==> src/rtl/oam_dma_if.sv <==
// Shared CPU/memory bus bundle for the sprite DMA engine; master = DMA side.
interface oam_dma_if;
  logic        cpu_cs;
  logic        cpu_wr;
  logic [15:0] cpu_addr;
  logic [7:0]  cpu_dout;
  logic        cpu_rdy;
  logic        dma_active;
  logic        mem_cs;
  logic        mem_rd;
  logic        mem_wr;
  logic [15:0] mem_addr;
  logic [7:0]  mem_din;
  logic [7:0]  mem_dout;
  logic        mem_doe;

  modport master (
    input  cpu_cs, cpu_wr, cpu_addr, cpu_dout, mem_din,
    output cpu_rdy, dma_active, mem_cs, mem_rd, mem_wr, mem_addr, mem_dout, mem_doe
  );

  modport slave (
    output cpu_cs, cpu_wr, cpu_addr, cpu_dout, mem_din,
    input  cpu_rdy, dma_active, mem_cs, mem_rd, mem_wr, mem_addr, mem_dout, mem_doe
  );
endinterface

==> src/rtl/oam_dma.sv <==
// Sprite DMA: a $4014 write stalls the CPU and copies page {XX,00..FF} to $2004; OAM_DMA_ALIGN_EN adds the odd-parity ALIGN cycle.
// All bus outputs are registered from next state; busy = 1 + align + 256*(2+READ_LATENCY) cycles with cpu_rdy low.
module oam_dma #(
  parameter int READ_LATENCY = 1
) (
  input logic       i_clk,
  input logic       i_rst_n,
  oam_dma_if.master bus
);

  localparam int CW = (READ_LATENCY < 1) ? 1 : $clog2(READ_LATENCY + 1);
  localparam logic [CW-1:0] RD_LAST = CW'(READ_LATENCY);

  typedef enum logic [2:0] {
    S_IDLE  = 3'd0,
    S_HALT  = 3'd1,
`ifdef OAM_DMA_ALIGN_EN
    S_ALIGN = 3'd2,
`endif
    S_READ  = 3'd3,
    S_WRITE = 3'd4
  } state_t;

  state_t        r_state;
  logic [7:0]    r_page;
  logic [7:0]    r_idx;
  logic [CW-1:0] r_rcnt;
`ifdef OAM_DMA_ALIGN_EN
  logic          r_par;
`endif

  logic          r_cpu_rdy;
  logic          r_dma_active;
  logic          r_mem_cs;
  logic          r_mem_rd;
  logic          r_mem_wr;
  logic [15:0]   r_mem_addr;
  logic [7:0]    r_mem_dout;
  logic          r_mem_doe;

  state_t        w_state_nxt;
  logic [7:0]    w_page_nxt;
  logic [7:0]    w_idx_nxt;
  logic [CW-1:0] w_rcnt_nxt;
  logic          w_trig;

  logic          w_cpu_rdy;
  logic          w_mem_cs;
  logic          w_mem_rd;
  logic          w_mem_wr;
  logic [15:0]   w_mem_addr;
  logic [7:0]    w_mem_dout;
  logic          w_mem_doe;

  assign w_trig = !bus.cpu_cs && bus.cpu_wr && (bus.cpu_addr == 16'h4014);

  always_comb begin
    w_state_nxt = r_state;
    w_page_nxt  = r_page;
    w_idx_nxt   = r_idx;
    w_rcnt_nxt  = '0;
    case (r_state)
      S_IDLE: begin
        if (w_trig) begin
          w_page_nxt  = bus.cpu_dout;
          w_idx_nxt   = 8'h00;
          w_state_nxt = S_HALT;
        end
      end
      S_HALT: begin
`ifdef OAM_DMA_ALIGN_EN
        w_state_nxt = r_par ? S_ALIGN : S_READ;
`else
        w_state_nxt = S_READ;
`endif
      end
`ifdef OAM_DMA_ALIGN_EN
      S_ALIGN: w_state_nxt = S_READ;
`endif
      S_READ: begin
        if (r_rcnt == RD_LAST) begin
          w_state_nxt = S_WRITE;
        end else begin
          w_rcnt_nxt = r_rcnt + 1'b1;
        end
      end
      S_WRITE: begin
        // idx wraps inside the page; the carry is deliberately dropped
        w_idx_nxt   = r_idx + 8'd1;
        w_state_nxt = (r_idx == 8'hFF) ? S_IDLE : S_READ;
      end
      default: w_state_nxt = S_IDLE;
    endcase
  end

  // Outputs are decoded from the next state so the registered bus lines up with the state register.
  always_comb begin
    w_cpu_rdy  = (w_state_nxt == S_IDLE);
    w_mem_cs   = 1'b1;
    w_mem_rd   = 1'b0;
    w_mem_wr   = 1'b0;
    w_mem_addr = 16'h0000;
    w_mem_dout = 8'h00;
    w_mem_doe  = 1'b0;
    case (w_state_nxt)
      S_READ: begin
        w_mem_cs   = 1'b0;
        w_mem_rd   = 1'b1;
        w_mem_addr = {w_page_nxt, w_idx_nxt};
      end
      S_WRITE: begin
        // WRITE is only entered from the final READ edge, so mem_din is the fetched byte
        w_mem_cs   = 1'b0;
        w_mem_wr   = 1'b1;
        w_mem_doe  = 1'b1;
        w_mem_addr = 16'h2004;
        w_mem_dout = bus.mem_din;
      end
      default: ;
    endcase
  end

  always_ff @(posedge i_clk) begin
    if (!i_rst_n) begin
      r_state      <= S_IDLE;
      r_page       <= 8'h00;
      r_idx        <= 8'h00;
      r_rcnt       <= '0;
`ifdef OAM_DMA_ALIGN_EN
      r_par        <= 1'b0;
`endif
      r_cpu_rdy    <= 1'b1;
      r_dma_active <= 1'b0;
      r_mem_cs     <= 1'b1;
      r_mem_rd     <= 1'b0;
      r_mem_wr     <= 1'b0;
      r_mem_addr   <= 16'h0000;
      r_mem_dout   <= 8'h00;
      r_mem_doe    <= 1'b0;
    end else begin
      r_state      <= w_state_nxt;
      r_page       <= w_page_nxt;
      r_idx        <= w_idx_nxt;
      r_rcnt       <= w_rcnt_nxt;
`ifdef OAM_DMA_ALIGN_EN
      r_par        <= ~r_par;
`endif
      r_cpu_rdy    <= w_cpu_rdy;
      r_dma_active <= !w_cpu_rdy;
      r_mem_cs     <= w_mem_cs;
      r_mem_rd     <= w_mem_rd;
      r_mem_wr     <= w_mem_wr;
      r_mem_addr   <= w_mem_addr;
      r_mem_dout   <= w_mem_dout;
      r_mem_doe    <= w_mem_doe;
    end
  end

  assign bus.cpu_rdy    = r_cpu_rdy;
  assign bus.dma_active = r_dma_active;
  assign bus.mem_cs     = r_mem_cs;
  assign bus.mem_rd     = r_mem_rd;
  assign bus.mem_wr     = r_mem_wr;
  assign bus.mem_addr   = r_mem_addr;
  assign bus.mem_dout   = r_mem_dout;
  assign bus.mem_doe    = r_mem_doe;

endmodule

==> src/flat_wrapper.sv <==
// flat-port wrapper written by rule: the top's interface ports become plain ports
module oam_dma_flat 
#(
  parameter int READ_LATENCY = 1
)
  (i_clk, i_rst_n, bus_cpu_cs, bus_cpu_wr, bus_cpu_addr, bus_cpu_dout, bus_mem_din, bus_cpu_rdy, bus_dma_active, bus_mem_cs, bus_mem_rd, bus_mem_wr, bus_mem_addr, bus_mem_dout, bus_mem_doe);
  oam_dma_if bus_i ();
  input logic i_clk;
  input logic i_rst_n;
  input wire logic [$bits(bus_i.cpu_cs)-1:0] bus_cpu_cs;
  input wire logic [$bits(bus_i.cpu_wr)-1:0] bus_cpu_wr;
  input wire logic [$bits(bus_i.cpu_addr)-1:0] bus_cpu_addr;
  input wire logic [$bits(bus_i.cpu_dout)-1:0] bus_cpu_dout;
  input wire logic [$bits(bus_i.mem_din)-1:0] bus_mem_din;
  output wire logic [$bits(bus_i.cpu_rdy)-1:0] bus_cpu_rdy;
  output wire logic [$bits(bus_i.dma_active)-1:0] bus_dma_active;
  output wire logic [$bits(bus_i.mem_cs)-1:0] bus_mem_cs;
  output wire logic [$bits(bus_i.mem_rd)-1:0] bus_mem_rd;
  output wire logic [$bits(bus_i.mem_wr)-1:0] bus_mem_wr;
  output wire logic [$bits(bus_i.mem_addr)-1:0] bus_mem_addr;
  output wire logic [$bits(bus_i.mem_dout)-1:0] bus_mem_dout;
  output wire logic [$bits(bus_i.mem_doe)-1:0] bus_mem_doe;
  assign bus_i.cpu_cs = bus_cpu_cs;
  assign bus_i.cpu_wr = bus_cpu_wr;
  assign bus_i.cpu_addr = bus_cpu_addr;
  assign bus_i.cpu_dout = bus_cpu_dout;
  assign bus_i.mem_din = bus_mem_din;
  assign bus_cpu_rdy = bus_i.cpu_rdy;
  assign bus_dma_active = bus_i.dma_active;
  assign bus_mem_cs = bus_i.mem_cs;
  assign bus_mem_rd = bus_i.mem_rd;
  assign bus_mem_wr = bus_i.mem_wr;
  assign bus_mem_addr = bus_i.mem_addr;
  assign bus_mem_dout = bus_i.mem_dout;
  assign bus_mem_doe = bus_i.mem_doe;
  oam_dma #(.READ_LATENCY(READ_LATENCY)) u_core (.i_clk(i_clk), .i_rst_n(i_rst_n), .bus(bus_i));
endmodule
==> config.mk <==
export PLATFORM = ihp-sg13g2
export DESIGN_NAME = oam_dma_flat
export DESIGN_NICKNAME = d
export VERILOG_FILES = /design/src/rtl/oam_dma_if.sv /design/src/rtl/oam_dma.sv /design/src/flat_wrapper.sv
export SDC_FILE = /design/constraint.sdc
export NUM_CORES = 1
export LEC_CHECK = 0
export ABC_AREA = 0
export BUFFER_PORTS_ARGS = -buffer_cell sg13g2_buf_2
export CAP_MARGIN = 20
export CORE_MARGIN = 20
export CORE_UTILIZATION = 40
export DETAILED_ROUTE_END_ITERATION = 8
export PLACE_DENSITY = 0.71
export SLEW_MARGIN = 30
export SYNTH_ARGS = -nofsm -noshare
export SYNTH_HDL_FRONTEND = slang
export SYNTH_SLANG_ARGS = --single-unit
==> constraint.sdc <==
create_clock -name i_clk -period 1.4 [get_ports i_clk]
set_input_delay 0.28 -clock i_clk [delete_from_list [all_inputs] [get_ports i_clk]]
set_output_delay 0.28 -clock i_clk [all_outputs]
set_load 0.005 [all_outputs]
== Yosys cells after proc, flatten, opt, wreduce, memory -nomap -nowiden ==
Cells that the tools add are included.

* Bits of input ports: 36
* Output and inout port bits: 30
* Flip-flop bits (word level): 49
* Word-level logic and storage cells: 43

* Bitwise logic cells: 2
* Reduce and logical (&&, ||, !) cells: 9
* Mux-type cells: 12
* Equality and inequality tests: 7
* $add $sub $neg: 2

{| class="wikitable"
|+ Operator list
! kind !! count
|-
| $pmux 16 s2 || 1
|-
| $mux 8 || 3
|-
| $eq 16x15->1 const B || 1
|-
| $pmux 8 s2 || 1
|-
| $pmux 3 s4 || 1
|-
| $add 8x1->8 const B || 1
|-
| $eq 8x8->1 const B || 1
|-
| $eq 3x2->1 const B || 2
|-
| $eq 3x3->1 const B || 2
|-
| $logic_not 3->1 || 2
|-
| $mux 3 || 2
|-
| $eq 3x1->1 const B || 1
|-
| $mux 1 || 3
|-
| $reduce_or 3->1 || 1
|-
| $logic_and 1x1->1 || 2
|-
| $logic_not 1->1 || 2
|-
| $mux 2 || 1
|-
| $not 1->1 || 2
|-
| $reduce_and 2->1 || 1
|-
| $reduce_or 2->1 || 1
|-
| $add 1x1->1 const B || 1
|}

== Longest topological paths before layout ==
Gate-level depths: netlist of the first run.

* Depth in word-level cells: 8
* Gate-level depth with buffers: 7
* Gate-level depth less buffers: 5

== Worst setup path after synthesis of the first run ==
OpenSTA, ideal clock, no wires.

* Path type: input to register
* Start point: input port bus_cpu_addr[10]
* End point: register u_core.r_mem_addr[10] (netlist: u_core.bus.mem_addr[10])
* Setup slack: 0.156 ns
* Stages: 6
* Buffers on the path: 1
* Arrival: 1.125 ns
* Setup time: 0.118 ns
* Data required time: 1.282 ns
* Cells stage by stage: nor4_1 -> nand3_1 -> nor4_2 -> buf_8 -> mux2_2 -> nor2b_2

* Word-level cells in the longest chain between the ends: 6
* Elaborated cells between the ends (all ways): 9
* Classes of those cells: eq/ne: 3; mux: 5; reduce/logical: 1

{| class="wikitable"
|+ Ends and longest elaborated chain
! item !! RTL line !! source
|-
| from (decl) || flat_wrapper.sv:12 || <nowiki>input wire logic [$bits(bus_i.cpu_addr)-1:0] bus_cpu_addr;</nowiki>
|-
| $eq 16x15->1 (*) || oam_dma.sv:55 || <nowiki>assign w_trig = !bus.cpu_cs && bus.cpu_wr && (bus.cpu_addr == 16'h4014);</nowiki>
|-
| $logic_and 1x1->1 (*) || oam_dma.sv:55 ||
|-
| $mux 3 || oam_dma.sv:64 || <nowiki>if (w_trig) begin</nowiki>
|-
| $pmux 3 s4 || oam_dma.sv:62 || <nowiki>case (r_state)</nowiki>
|-
| $eq 3x3->1 / $eq 3x2->1 (equally long branches) || oam_dma.sv:105 || <nowiki>case (w_state_nxt)</nowiki>
|-
| $pmux 16 s2 (*) || oam_dma.sv:105 ||
|-
| to (signal assigned) || oam_dma.sv:153 || <nowiki>r_mem_addr <= w_mem_addr;</nowiki>
|-
| to (decl) || oam_dma.sv:37 || <nowiki>logic [15:0] r_mem_addr;</nowiki>
|}

Every way passes the cells marked *; elsewhere a longest branch is shown, timed or not.
A chain may end at the register's enable or synchronous reset.

==> results of run 1 <==
-- synth_stat cells (all sizes together) --
master and n:
nand3 6, or2 1, and2 19, tiehi 1, o21ai 3, or3 1, dfrbpq 47, a21oi 6
and3 1, and4 1, buf 5, nor2b 13, a21o 1, or4 2, nor4 3, mux2 8
nor3 9, inv 6, nor2 17, xor2 2, xnor2 2, nand4 4, a22oi 1, nand2 8
-- logic make-up after synthesis --
family,after synthesis
xor gates and xnor gates,4
other,1
AOI/OAI and AO/OA,11
DFF,47
muxes,8
buffers and inverters,11
and+or+nand+nor,85
-- metal layers --
layer / part of all wire / routed length (um) / GRT usage / vias to the layer above
Metal4: 0.013 / 82 / 0 / 0
Metal5: 0 / 0 / 0 / -
Metal1: - / - / - / 801
Metal3: 0.50 / 3150 / 0.0891 / 10
Metal2: 0.49 / 3080 / 0.120 / 577
-- power by group through the flow --
stage / Clock, mW / Sequential [mW] / Combinational (mW)
global placement: 0 / 1.83 / 0.0586
detailed placement: 0 / 1.83 / 0.0594
global route: 0.582 / 1.80 / 0.0681
floorplan: 0 / 1.83 / 0.0229
CTS: 0.535 / 1.80 / 0.0595
finish: 0.508 / 1.80 / 0.0614
-- registers in the layout, indices dropped and copies added, names as in the netlist --
| register | cells |
|---|---|
| u_core.r_page | 8 |
| u_core.r_rcnt | 1 |
| u_core.bus.mem_rd | 1 |
| u_core.bus.dma_active | 1 |
| u_core.r_state | 2 |
| u_core.bus.mem_cs | 1 |
| u_core.bus.mem_dout | 8 |
| u_core.bus.mem_addr | 16 |
| u_core.bus.cpu_rdy | 1 |
| u_core.r_idx | 8 |
-- through the flow --
step                TNS (ps)  power [mW]  worst slack (ps)
floorplan                  0        1.85               156
global placement           0        1.88              15.5
detailed placement     -10.9        1.89             -4.15
CTS                        0        2.40               193
global route               0        2.45              94.8
finish                     0        2.37               197
-- how the worst max path moves through the flow --
stage | end | depth (start not counted) | startpoint | slack, ps
after global placement | u_core.bus.mem_addr[8] | 7 | bus_cpu_addr[10] | 20
after detailed placement | u_core.bus.mem_addr[9] | 7 | bus_cpu_addr[10] | -4
after floorplan | u_core.bus.mem_addr[10] | 6 | bus_cpu_addr[10] | 160
after global routing | u_core.bus.mem_addr[9] | 6 | u_core.bus.mem_rd | 90
after CTS | u_core.bus.mem_addr[9] | 6 | u_core.bus.mem_rd | 190
final | u_core.bus.mem_addr[9] | 6 | u_core.bus.mem_rd | 200
-- area by class of cell --
class                   count  area [um2]
clock inverters             1        5.44
clock buffers               9         131
multi-input cells         108        1120
flip-flops and latches     47        2300
fillers                   479        3860
inverters                   6        32.7
repair buffers             76         695
tie cells                  47         341
==> out/qor.txt, run 1 <==
core area = 8490 um2
Max-slew headroom = 0.894
worst clock skew = 3.66 ps
Compound-Gate Fraction of Synth Area = 0.0298
Post-Layout Cell Count = 294
post-route core utilization = 0.546
fin area = 4630 um2
Comb pwr share = 0.026
register share of total power = 0.760
grt total ovfl = 0
worst-path cell chain = nor2_1, and2_1, a21o_1, nand3_1, buf_8, nor2b_2
# port buffers = 65
commonest cells after routing, fill and taps aside = buf_2 (66), dfrbpq_1 (47), tiehi (47)
first-pass GRT wire length = 9.63 mm
clk buf depth = 2
CTS clk-pin slew, worst paths = 40 ps
RSZ-0062 raised after global routing = no
Hold Startpoint = bus_mem_din[4]
final WL = 6.31 mm
xor and xnor area share after synthesis = 0.0165
Tightest Pin Transition = 265 ps
Post-DRT Antenna Nets = 0
sequential area share after synthesis = 0.652
Hold Crit Endpoint = u_core.bus.mem_dout[4]
nets = 331
hold_buf cts = 0
P_leak = 261 nW
max-cap violations = 0
Tcrit/Tclk final = 0.859
clock share of power = 0.214
mux cell area share after synthesis = 0.0452
cell internal pwr = 2.07 mW
area leader, netlist = dfrbpq_1
reg-to-reg endpoint = u_core.bus.mem_addr[9]
pwr/cell area = 512 nW/um2
largest net degree at the start of global routing = 9
CP top delay family = simple AND/OR/NAND/NOR gates
clock tree sinks = 47
Yosys cell types = 29
hpwl dp = 5.25 mm
post-CTS setup buffers = 0
largest family of logic cells by synthesized area = simple AND/OR/NAND/NOR gates
Avg Cell Area, Syn = 21.1 um2
CP peak stage delay = 260 ps
post-DR vias/cell = 4.72
number of global-route vias before repair = 1500
CP required = 1510 ps
simple-gate share of the synthesized area = 0.227
via count = 1388
Synthesis Warnings = 1
Tmin final = 1200 ps
initial drt markers = 57
die area = 17900 um2
VDD IR max = 4140 uV
Slew Limit Fails = 0
Synth Instances = 167
share of cells above drive strength 1 = 0.323
row cnt = 24
layout overhead on the synthesized area = 31.3%
Placed Area = 4500 um2
total net switching power = 0.301 mW
Final GP Congestion = 0.606
#FFs+latches synth = 47
# DRC = 0
Wirelength per Cell = 21.5 um
Hold Fails Final Rpt = 0
sw frac = 0.127
most common cell after layout, fill and taps aside = buf_2
Hold WS = 195 ps
Post-Synthesis Cell Area = 3530 um2
reg2reg start = u_core.bus.mem_rd
Worst EP arrival = 1310 ps
TritonCTS buffer count = 9
post-CTS sizing = 0
pins over their fanout limit = 0
worst hold path depth = 2
H-tree level count = 3
Die Span Y = 134 um
Die Wd = 134 um
slowest stage cell on the critical path = nand3_1
TritonCTS clock tree = built
reg-to-reg slack, setup = 200 ps
IO Pins = 66
drt pass-1 iters = 4
antenna violations before repair = 0
worst min path class = in -> reg
Clock Latency Late Sink = 230 ps
final setup fails = 0
crit path launch type = register
Starting Density = 0.416
total track usage = 0.0515
critical setup path kind = reg -> reg
diode count = 0
Synth area leaders = dfrbpq_1 (65%), and2_1 (4.9%), mux2_2 (4.5%)
outcome = completed
crit path max fanout = 8
Yosys top cell area share = 0.652
timing-limited maximum frequency = 0.831 GHz
R2R cell count = 6
Root Driver = buf_4
Tapcells = 0
Worst Setup End Kind = register
buffers and inverters on the worst path = 1
placed instance count = 284
No activity file was read; power rests on OpenSTA's default activity.
==> inputs of run 2 (changes only) <==
--- a/config.mk
+++ b/config.mk
@@ -6,12 +6,12 @@
 export NUM_CORES = 1
 export LEC_CHECK = 0
 export ABC_AREA = 0
-export BUFFER_PORTS_ARGS = -buffer_cell sg13g2_buf_2
 export CAP_MARGIN = 20
 export CORE_MARGIN = 20
 export CORE_UTILIZATION = 40
 export DETAILED_ROUTE_END_ITERATION = 8
-export PLACE_DENSITY = 0.71
+export DONT_BUFFER_PORTS = 1
+export PLACE_DENSITY = 0.62
 export SLEW_MARGIN = 30
 export SYNTH_ARGS = -nofsm -noshare
 export SYNTH_HDL_FRONTEND = slang
==> out/qor.txt, run 2 (synthesis gave the netlist of run 1 again) <==
Slew Limit Fails = 0 (unchanged)
Worst EP arrival = 1320 ps (was 1310 ps)
TritonCTS buffer count = 9 (unchanged)
Starting Density = 0.416 (unchanged)
H-tree level count = 3 (unchanged)
final WL = 5.64 mm (was 6.31 mm)
worst-path cell chain = and4_1, nand4_1, a21o_1, nand3_1, buf_8, inv_1 (was nor2_1, and2_1, a21o_1, nand3_1, buf_8, nor2b_2)
P_leak = 293 nW (was 261 nW)
reg-to-reg slack, setup = 200 ps (about the same)
via count = 1137 (was 1388)
final setup fails = 0 (unchanged)
worst min path class = in -> reg (unchanged)
commonest cells after routing, fill and taps aside = dfrbpq_1 (47), tiehi (47), and2_1 (19) (was buf_2 (66), dfrbpq_1 (47), tiehi (47))
VDD IR max = 4840 uV (was 4140 uV)
# DRC = 0 (unchanged)
clock share of power = 0.218 (was 0.214)
Root Driver = buf_4 (unchanged)
Comb pwr share = 0.011 (was 0.026)
clk buf depth = 2 (unchanged)
total net switching power = 0.292 mW (was 0.301 mW)
post-CTS setup buffers = 0 (unchanged)
cell internal pwr = 2.05 mW (was 2.07 mW)
Tcrit/Tclk final = 0.860 (was 0.859)
pins over their fanout limit = 0 (unchanged)
total track usage = 0.0475 (was 0.0515)
Clock Latency Late Sink = 230 ps (about the same)
CTS clk-pin slew, worst paths = 40 ps (about the same)
Critical Path Start = u_core.r_idx[0] (was u_core.bus.mem_rd)
Metal3 wire length = 2.57 mm (was 3.15 mm)
nets = 264 (was 331)
RSZ-0062 raised after global routing = no (unchanged)
Worst Setup End Kind = register (unchanged)
Hold Startpoint = bus_mem_din[0] (was bus_mem_din[4])
Placed Area = 3900 um2 (was 4500 um2)
Tightest Pin Transition = 253 ps (was 265 ps)
core area = 8490 um2 (unchanged)
TritonCTS clock tree = built (unchanged)
crit path max fanout = 8 (unchanged)
max-cap violations = 0 (unchanged)
clock tree sinks = 47 (unchanged)
row cnt = 24 (unchanged)
slowest stage cell on the critical path = and4_1 (was nand3_1)
layout overhead on the synthesized area = 14.3% (was 31.3%)
share of cells above drive strength 1 = 0.128 (was 0.323)
CP required = 1520 ps (was 1510 ps)
post-DR vias/cell = 5.01 (was 4.72)
Wirelength per Cell = 24.8 um (was 21.5 um)
Die Span Y = 134 um (unchanged)
Max-slew headroom = 0.899 (was 0.894)
Tmin final = 1200 ps (about the same)
largest net degree at the start of global routing = 14 (was 9)
hpwl dp = 4.64 mm (was 5.25 mm)
outcome = completed (unchanged)
pwr/cell area = 579 nW/um2 (was 512 nW/um2)
initial drt markers = 40 (was 57)
total power = 2.34 mW (was 2.37 mW)
timing-limited maximum frequency = 0.831 GHz (about the same)
Fin Setup TNS = 0 ps (unchanged)
first-pass GRT wire length = 8.68 mm (was 9.63 mm)
Hold WS = 130 ps (was 195 ps)
reg2reg start = u_core.r_idx[0] (was u_core.bus.mem_rd)
number of global-route vias before repair = 1297 (was 1500)
Hold Fails Final Rpt = 0 (unchanged)
grt total ovfl = 0 (unchanged)
sw frac = 0.125 (was 0.127)
IO Pins = 66 (unchanged)
# port buffers = 0 (was 65)
Setup crit end = u_core.bus.mem_rd (was u_core.bus.mem_addr[9])
crit path launch type = register (unchanged)
post-CTS sizing = 0 (unchanged)
antenna violations before repair = 0 (unchanged)
Metal2 wire length = 3.04 mm (was 3.08 mm)
hold_buf cts = 0 (unchanged)
reg-to-reg endpoint = u_core.bus.mem_rd (was u_core.bus.mem_addr[9])
Metal4 wire length = 34 um (was 82 um)
register share of total power = 0.771 (was 0.760)
R2R cell count = 6 (unchanged)
Largest register FFs = 16 (unchanged)
fin area = 4040 um2 (was 4630 um2)
drt pass-1 iters = 4 (unchanged)
Die Wd = 134 um (unchanged)
die area = 17900 um2 (unchanged)
worst clock skew = 3.25 ps (was 3.66 ps)
Post-DRT Antenna Nets = 0 (unchanged)
CP peak stage delay = 260 ps (about the same)
diode count = 0 (unchanged)
Final GP Congestion = 0.570 (was 0.606)
Tapcells = 0 (unchanged)
critical setup path kind = reg -> reg (unchanged)
==> run 2: worst min path at each step <==
stage | endpoint | slack (ps) | cells past startpoint
after floorplan | u_core.r_rcnt | 250 | 1
after global placement | u_core.r_rcnt | 260 | 1
after detailed placement | u_core.r_rcnt | 270 | 1
after CTS | u_core.bus.mem_dout[4] | 120 | 1
after global routing | u_core.bus.mem_dout[1] | 100 | 1
final | u_core.bus.mem_dout[0] | 130 | 1
==> run 2: power groups by stage <==
stage	logic [mW]	clock network (mW)	registers, mW
after floorplan	0.0229	0	1.83
after global placement	0.0241	0	1.83
after detailed placement	0.0240	0	1.83
after CTS	0.0241	0.534	1.80
after global routing	0.0297	0.578	1.80
final	0.0253	0.510	1.80
==> run 2: worst max-delay path: cells and delay by family (launching register included) <==
kind,cells,cell delay (ps)
compound gates,1,170
flops,1,250
simple gates,3,530
buf+inv,2,160
==> run 2: cell type report <==
| class | count | area (um2) |
|---|---|---|
| timing repair buffer | 9 | 98.0 |
| inverter | 6 | 32.7 |
| clock buffer | 9 | 131 |
| fill | 493 | 4460 |
| multi-input combinational | 108 | 1120 |
| tie | 47 | 341 |
| clock inverter | 1 | 5.44 |
| sequential | 47 | 2300 |
==> run 2: metal layers <==
metal,share of wire,global-route usage
Metal5,0,0
Metal4,0.0060,0
Metal3,0.46,0.0763
Metal2,0.54,0.119
==> run 2: through the flow <==
| stage | util | worst slack [ps] | instances |
|---|---|---|---|
| after floorplan | - | 156 | 213 |
| after global placement | 0.459 | 58.6 | 217 |
| after detailed placement | 0.459 | 29.6 | 217 |
| after CTS | 0.475 | 162 | 227 |
| after global routing | 0.475 | 64.7 | 227 |
| final | 0.475 | 197 | 227 |
==> inputs of run 3 (changes only) <==
--- a/config.mk
+++ b/config.mk
@@ -11,6 +11,7 @@
 export CORE_UTILIZATION = 40
 export DETAILED_ROUTE_END_ITERATION = 8
 export DONT_BUFFER_PORTS = 1
+export HOLD_SLACK_MARGIN = 0.02
 export PLACE_DENSITY = 0.62
 export SLEW_MARGIN = 30
 export SYNTH_ARGS = -nofsm -noshare
==> constraint.sdc (replaced) <==
create_clock -name i_clk -period 1.2 [get_ports i_clk]
set_input_delay 0.24 -clock i_clk [delete_from_list [all_inputs] [get_ports i_clk]]
set_output_delay 0.24 -clock i_clk [all_outputs]
set_load 0.005 [all_outputs]
==> out/qor.txt, run 3 (synthesis gave the netlist of run 1 again) <==
worst min path class = in -> reg (unchanged)
pwr/cell area = 662 nW/um2 (was 579 nW/um2)
final WL = 5.84 mm (was 5.64 mm)
Fillers = 488 (was 493)
register share of total power = 0.768 (was 0.771)
grt total ovfl = 0 (unchanged)
outcome = completed (unchanged)
layout overhead on the synthesized area = 17.2% (was 14.3%)
RSZ-0062 raised after global routing = yes (was no)
# DRC = 0 (unchanged)
crit path max fanout = 4 (was 8)
# port buffers = 0 (unchanged)
hpwl dp = 4.70 mm (was 4.64 mm)
row cnt = 24 (unchanged)
Starting Density = 0.416 (unchanged)
commonest cells after routing, fill and taps aside = tiehi (47), dfrbpq_1 (45), and2_1 (19) (was dfrbpq_1 (47), tiehi (47), and2_1 (19))
diode count = 0 (unchanged)
reg-to-reg endpoint = u_core.bus.mem_addr[13] (was u_core.bus.mem_rd)
Hold WS = 88.4 ps (was 130 ps)
Comb pwr share = 0.011 (about the same)
slowest stage cell on the critical path = dfrbpq_2 (was and4_1)
Largest register FFs = 16 (unchanged)
reg-to-reg slack, setup = 80 ps (was 200 ps)
most common cell after layout, fill and taps aside = tiehi
Worst Setup End Kind = register (unchanged)
final setup fails = 0 (unchanged)
Storage cell area = 2310 um2 (was 2300 um2)
crit path launch type = register (unchanged)
Post-DRT Antenna Nets = 0 (unchanged)
IO Pins = 66 (unchanged)
critical setup path kind = reg -> reg (unchanged)
core area = 8490 um2 (unchanged)
antenna violations before repair = 0 (unchanged)
via count = 1206 (was 1137)
max-cap violations = 0 (unchanged)
Hold Crit Endpoint = u_core.bus.mem_dout[1] (was u_core.bus.mem_dout[0])
Tmin final = 1120 ps (was 1200 ps)
Tapcells = 0 (unchanged)
CTS clk-pin slew, worst paths = 50 ps (was 40 ps)
clk buf depth = 2 (unchanged)
clock share of power = 0.221 (was 0.218)
Worst EP arrival = 1220 ps (was 1320 ps)
Hold Startpoint = bus_mem_din[1] (was bus_mem_din[0])
Fin Setup TNS = 0 ps (unchanged)
Root Driver = buf_4 (unchanged)
P_leak = 289 nW (was 293 nW)
CP peak stage delay = 210 ps (was 260 ps)
pins over their fanout limit = 0 (unchanged)
Wirelength per Cell = 24.9 um (was 24.8 um)
worst clock skew = 2.89 ps (was 3.25 ps)
nets = 272 (was 264)
share of cells above drive strength 1 = 0.153 (was 0.128)
TritonCTS buffer count = 9 (unchanged)
Slew Limit Fails = 0 (unchanged)
cell internal pwr = 2.39 mW (was 2.05 mW)
Die Span Y = 134 um (unchanged)
worst-path cell chain = or4_1, nor4_2, buf_2, mux2_2, a21oi_1 (was and4_1, nand4_1, a21o_1, nand3_1, buf_8, inv_1)
Tightest Pin Transition = 197 ps (was 253 ps)
Tcrit/Tclk final = 0.931 (was 0.860)
TritonCTS clock tree = built (unchanged)
worst hold path depth = 1 (unchanged)
VDD IR max = 3070 uV (was 4840 uV)
Final GP Congestion = 0.586 (was 0.570)
CP required = 1300 ps (was 1520 ps)
number of global-route vias before repair = 1311 (was 1297)
Die Wd = 134 um (unchanged)
R2R cell count = 5 (was 6)
Max-slew headroom = 0.921 (was 0.899)
total net switching power = 0.349 mW (was 0.292 mW)
Hold Fails Final Rpt = 0 (unchanged)
timing-limited maximum frequency = 0.895 GHz (was 0.831 GHz)
sw frac = 0.128 (was 0.125)
total track usage = 0.0473 (was 0.0475)
H-tree level count = 3 (unchanged)
Clock Latency Late Sink = 230 ps (about the same)
first-pass GRT wire length = 8.71 mm (was 8.68 mm)
largest net degree at the start of global routing = 14 (unchanged)
die area = 17900 um2 (unchanged)
clock tree sinks = 47 (unchanged)
post-DR vias/cell = 5.13 (was 5.01)
drt pass-1 iters = 3 (was 4)
reg2reg start = u_core.r_state[0] (was u_core.r_idx[0])
Multi-input gate area = 1140 um2 (was 1120 um2)
post-CTS setup buffers = 0 (unchanged)
total power = 2.74 mW (was 2.34 mW)
initial drt markers = 62 (was 40)
[run 3: repair_timing]
action | CTS | global route
hold buffers | 0 | 0
gates resized for setup | 0 | 4
endpoints found under the setup margin | 0 | 18
[run 3: per-layer routing]
| metal | global-route usage | wire (um) | up-vias |
|---|---|---|---|
| Metal1 | - | - | 683 |
| Metal2 | 0.110 | 2980 | 515 |
| Metal4 | 0 | 18 | 0 |
| Metal3 | 0.0827 | 2840 | 8 |
| Metal5 | 0 | 0 | - |
[run 3: critical path: cells and delay by family, from the launching register on]
kind	cells	cell delay [ps]
AND/OR/NAND/NOR	2	380
AO/OA/AOI/OAI	1	70
multiplexers	1	190
flip-flops	1	210
buffers and inverters	1	140
[run 3: worst max-delay path by stage]
stage                     depth (start not counted)                       to  slack (ps)         startpoint
after floorplan                                   6  u_core.bus.mem_addr[10]         0.8   bus_cpu_addr[14]
after global placement                            6  u_core.bus.mem_addr[13]        -100   bus_cpu_addr[10]
after detailed placement                          6  u_core.bus.mem_addr[13]        -110   bus_cpu_addr[10]
after CTS                                         5  u_core.bus.mem_addr[13]           5  u_core.bus.mem_rd
after global routing                              5  u_core.bus.mem_addr[13]           2  u_core.r_state[0]
final                                             5  u_core.bus.mem_addr[13]          80  u_core.r_state[0]
[run 3: cell type report]
type | instances | share of cell area
Inverter | 6 | 0.00790
Multi-Input combinational cell | 108 | 0.275
Timing Repair Buffer | 17 | 0.0443
Clock buffer | 9 | 0.0316
Tie cell | 47 | 0.0825
Sequential cell | 47 | 0.558
Clock inverter | 1 | 0.00132
[run 3: power groups by stage]
stage / registers [mW] / logic [mW] / clock network, mW
floorplan: 2.13 / 0.0267 / 0
global placement: 2.13 / 0.0275 / 0
detailed placement: 2.13 / 0.0278 / 0
CTS: 2.10 / 0.0279 / 0.638
global route: 2.10 / 0.0356 / 0.686
finish: 2.10 / 0.0303 / 0.604
[run 3: metrics by stage]
stage               cell area, um2   util  std cells  setup WS [ps]
floorplan                     3860      -        213          0.800
global placement              3980  0.469        225          -99.6
detailed placement            3980  0.469        225           -114
CTS                           4120  0.485        235           4.63
global route                  4140  0.487        235           2.01
finish                        4140  0.487        235           83.1
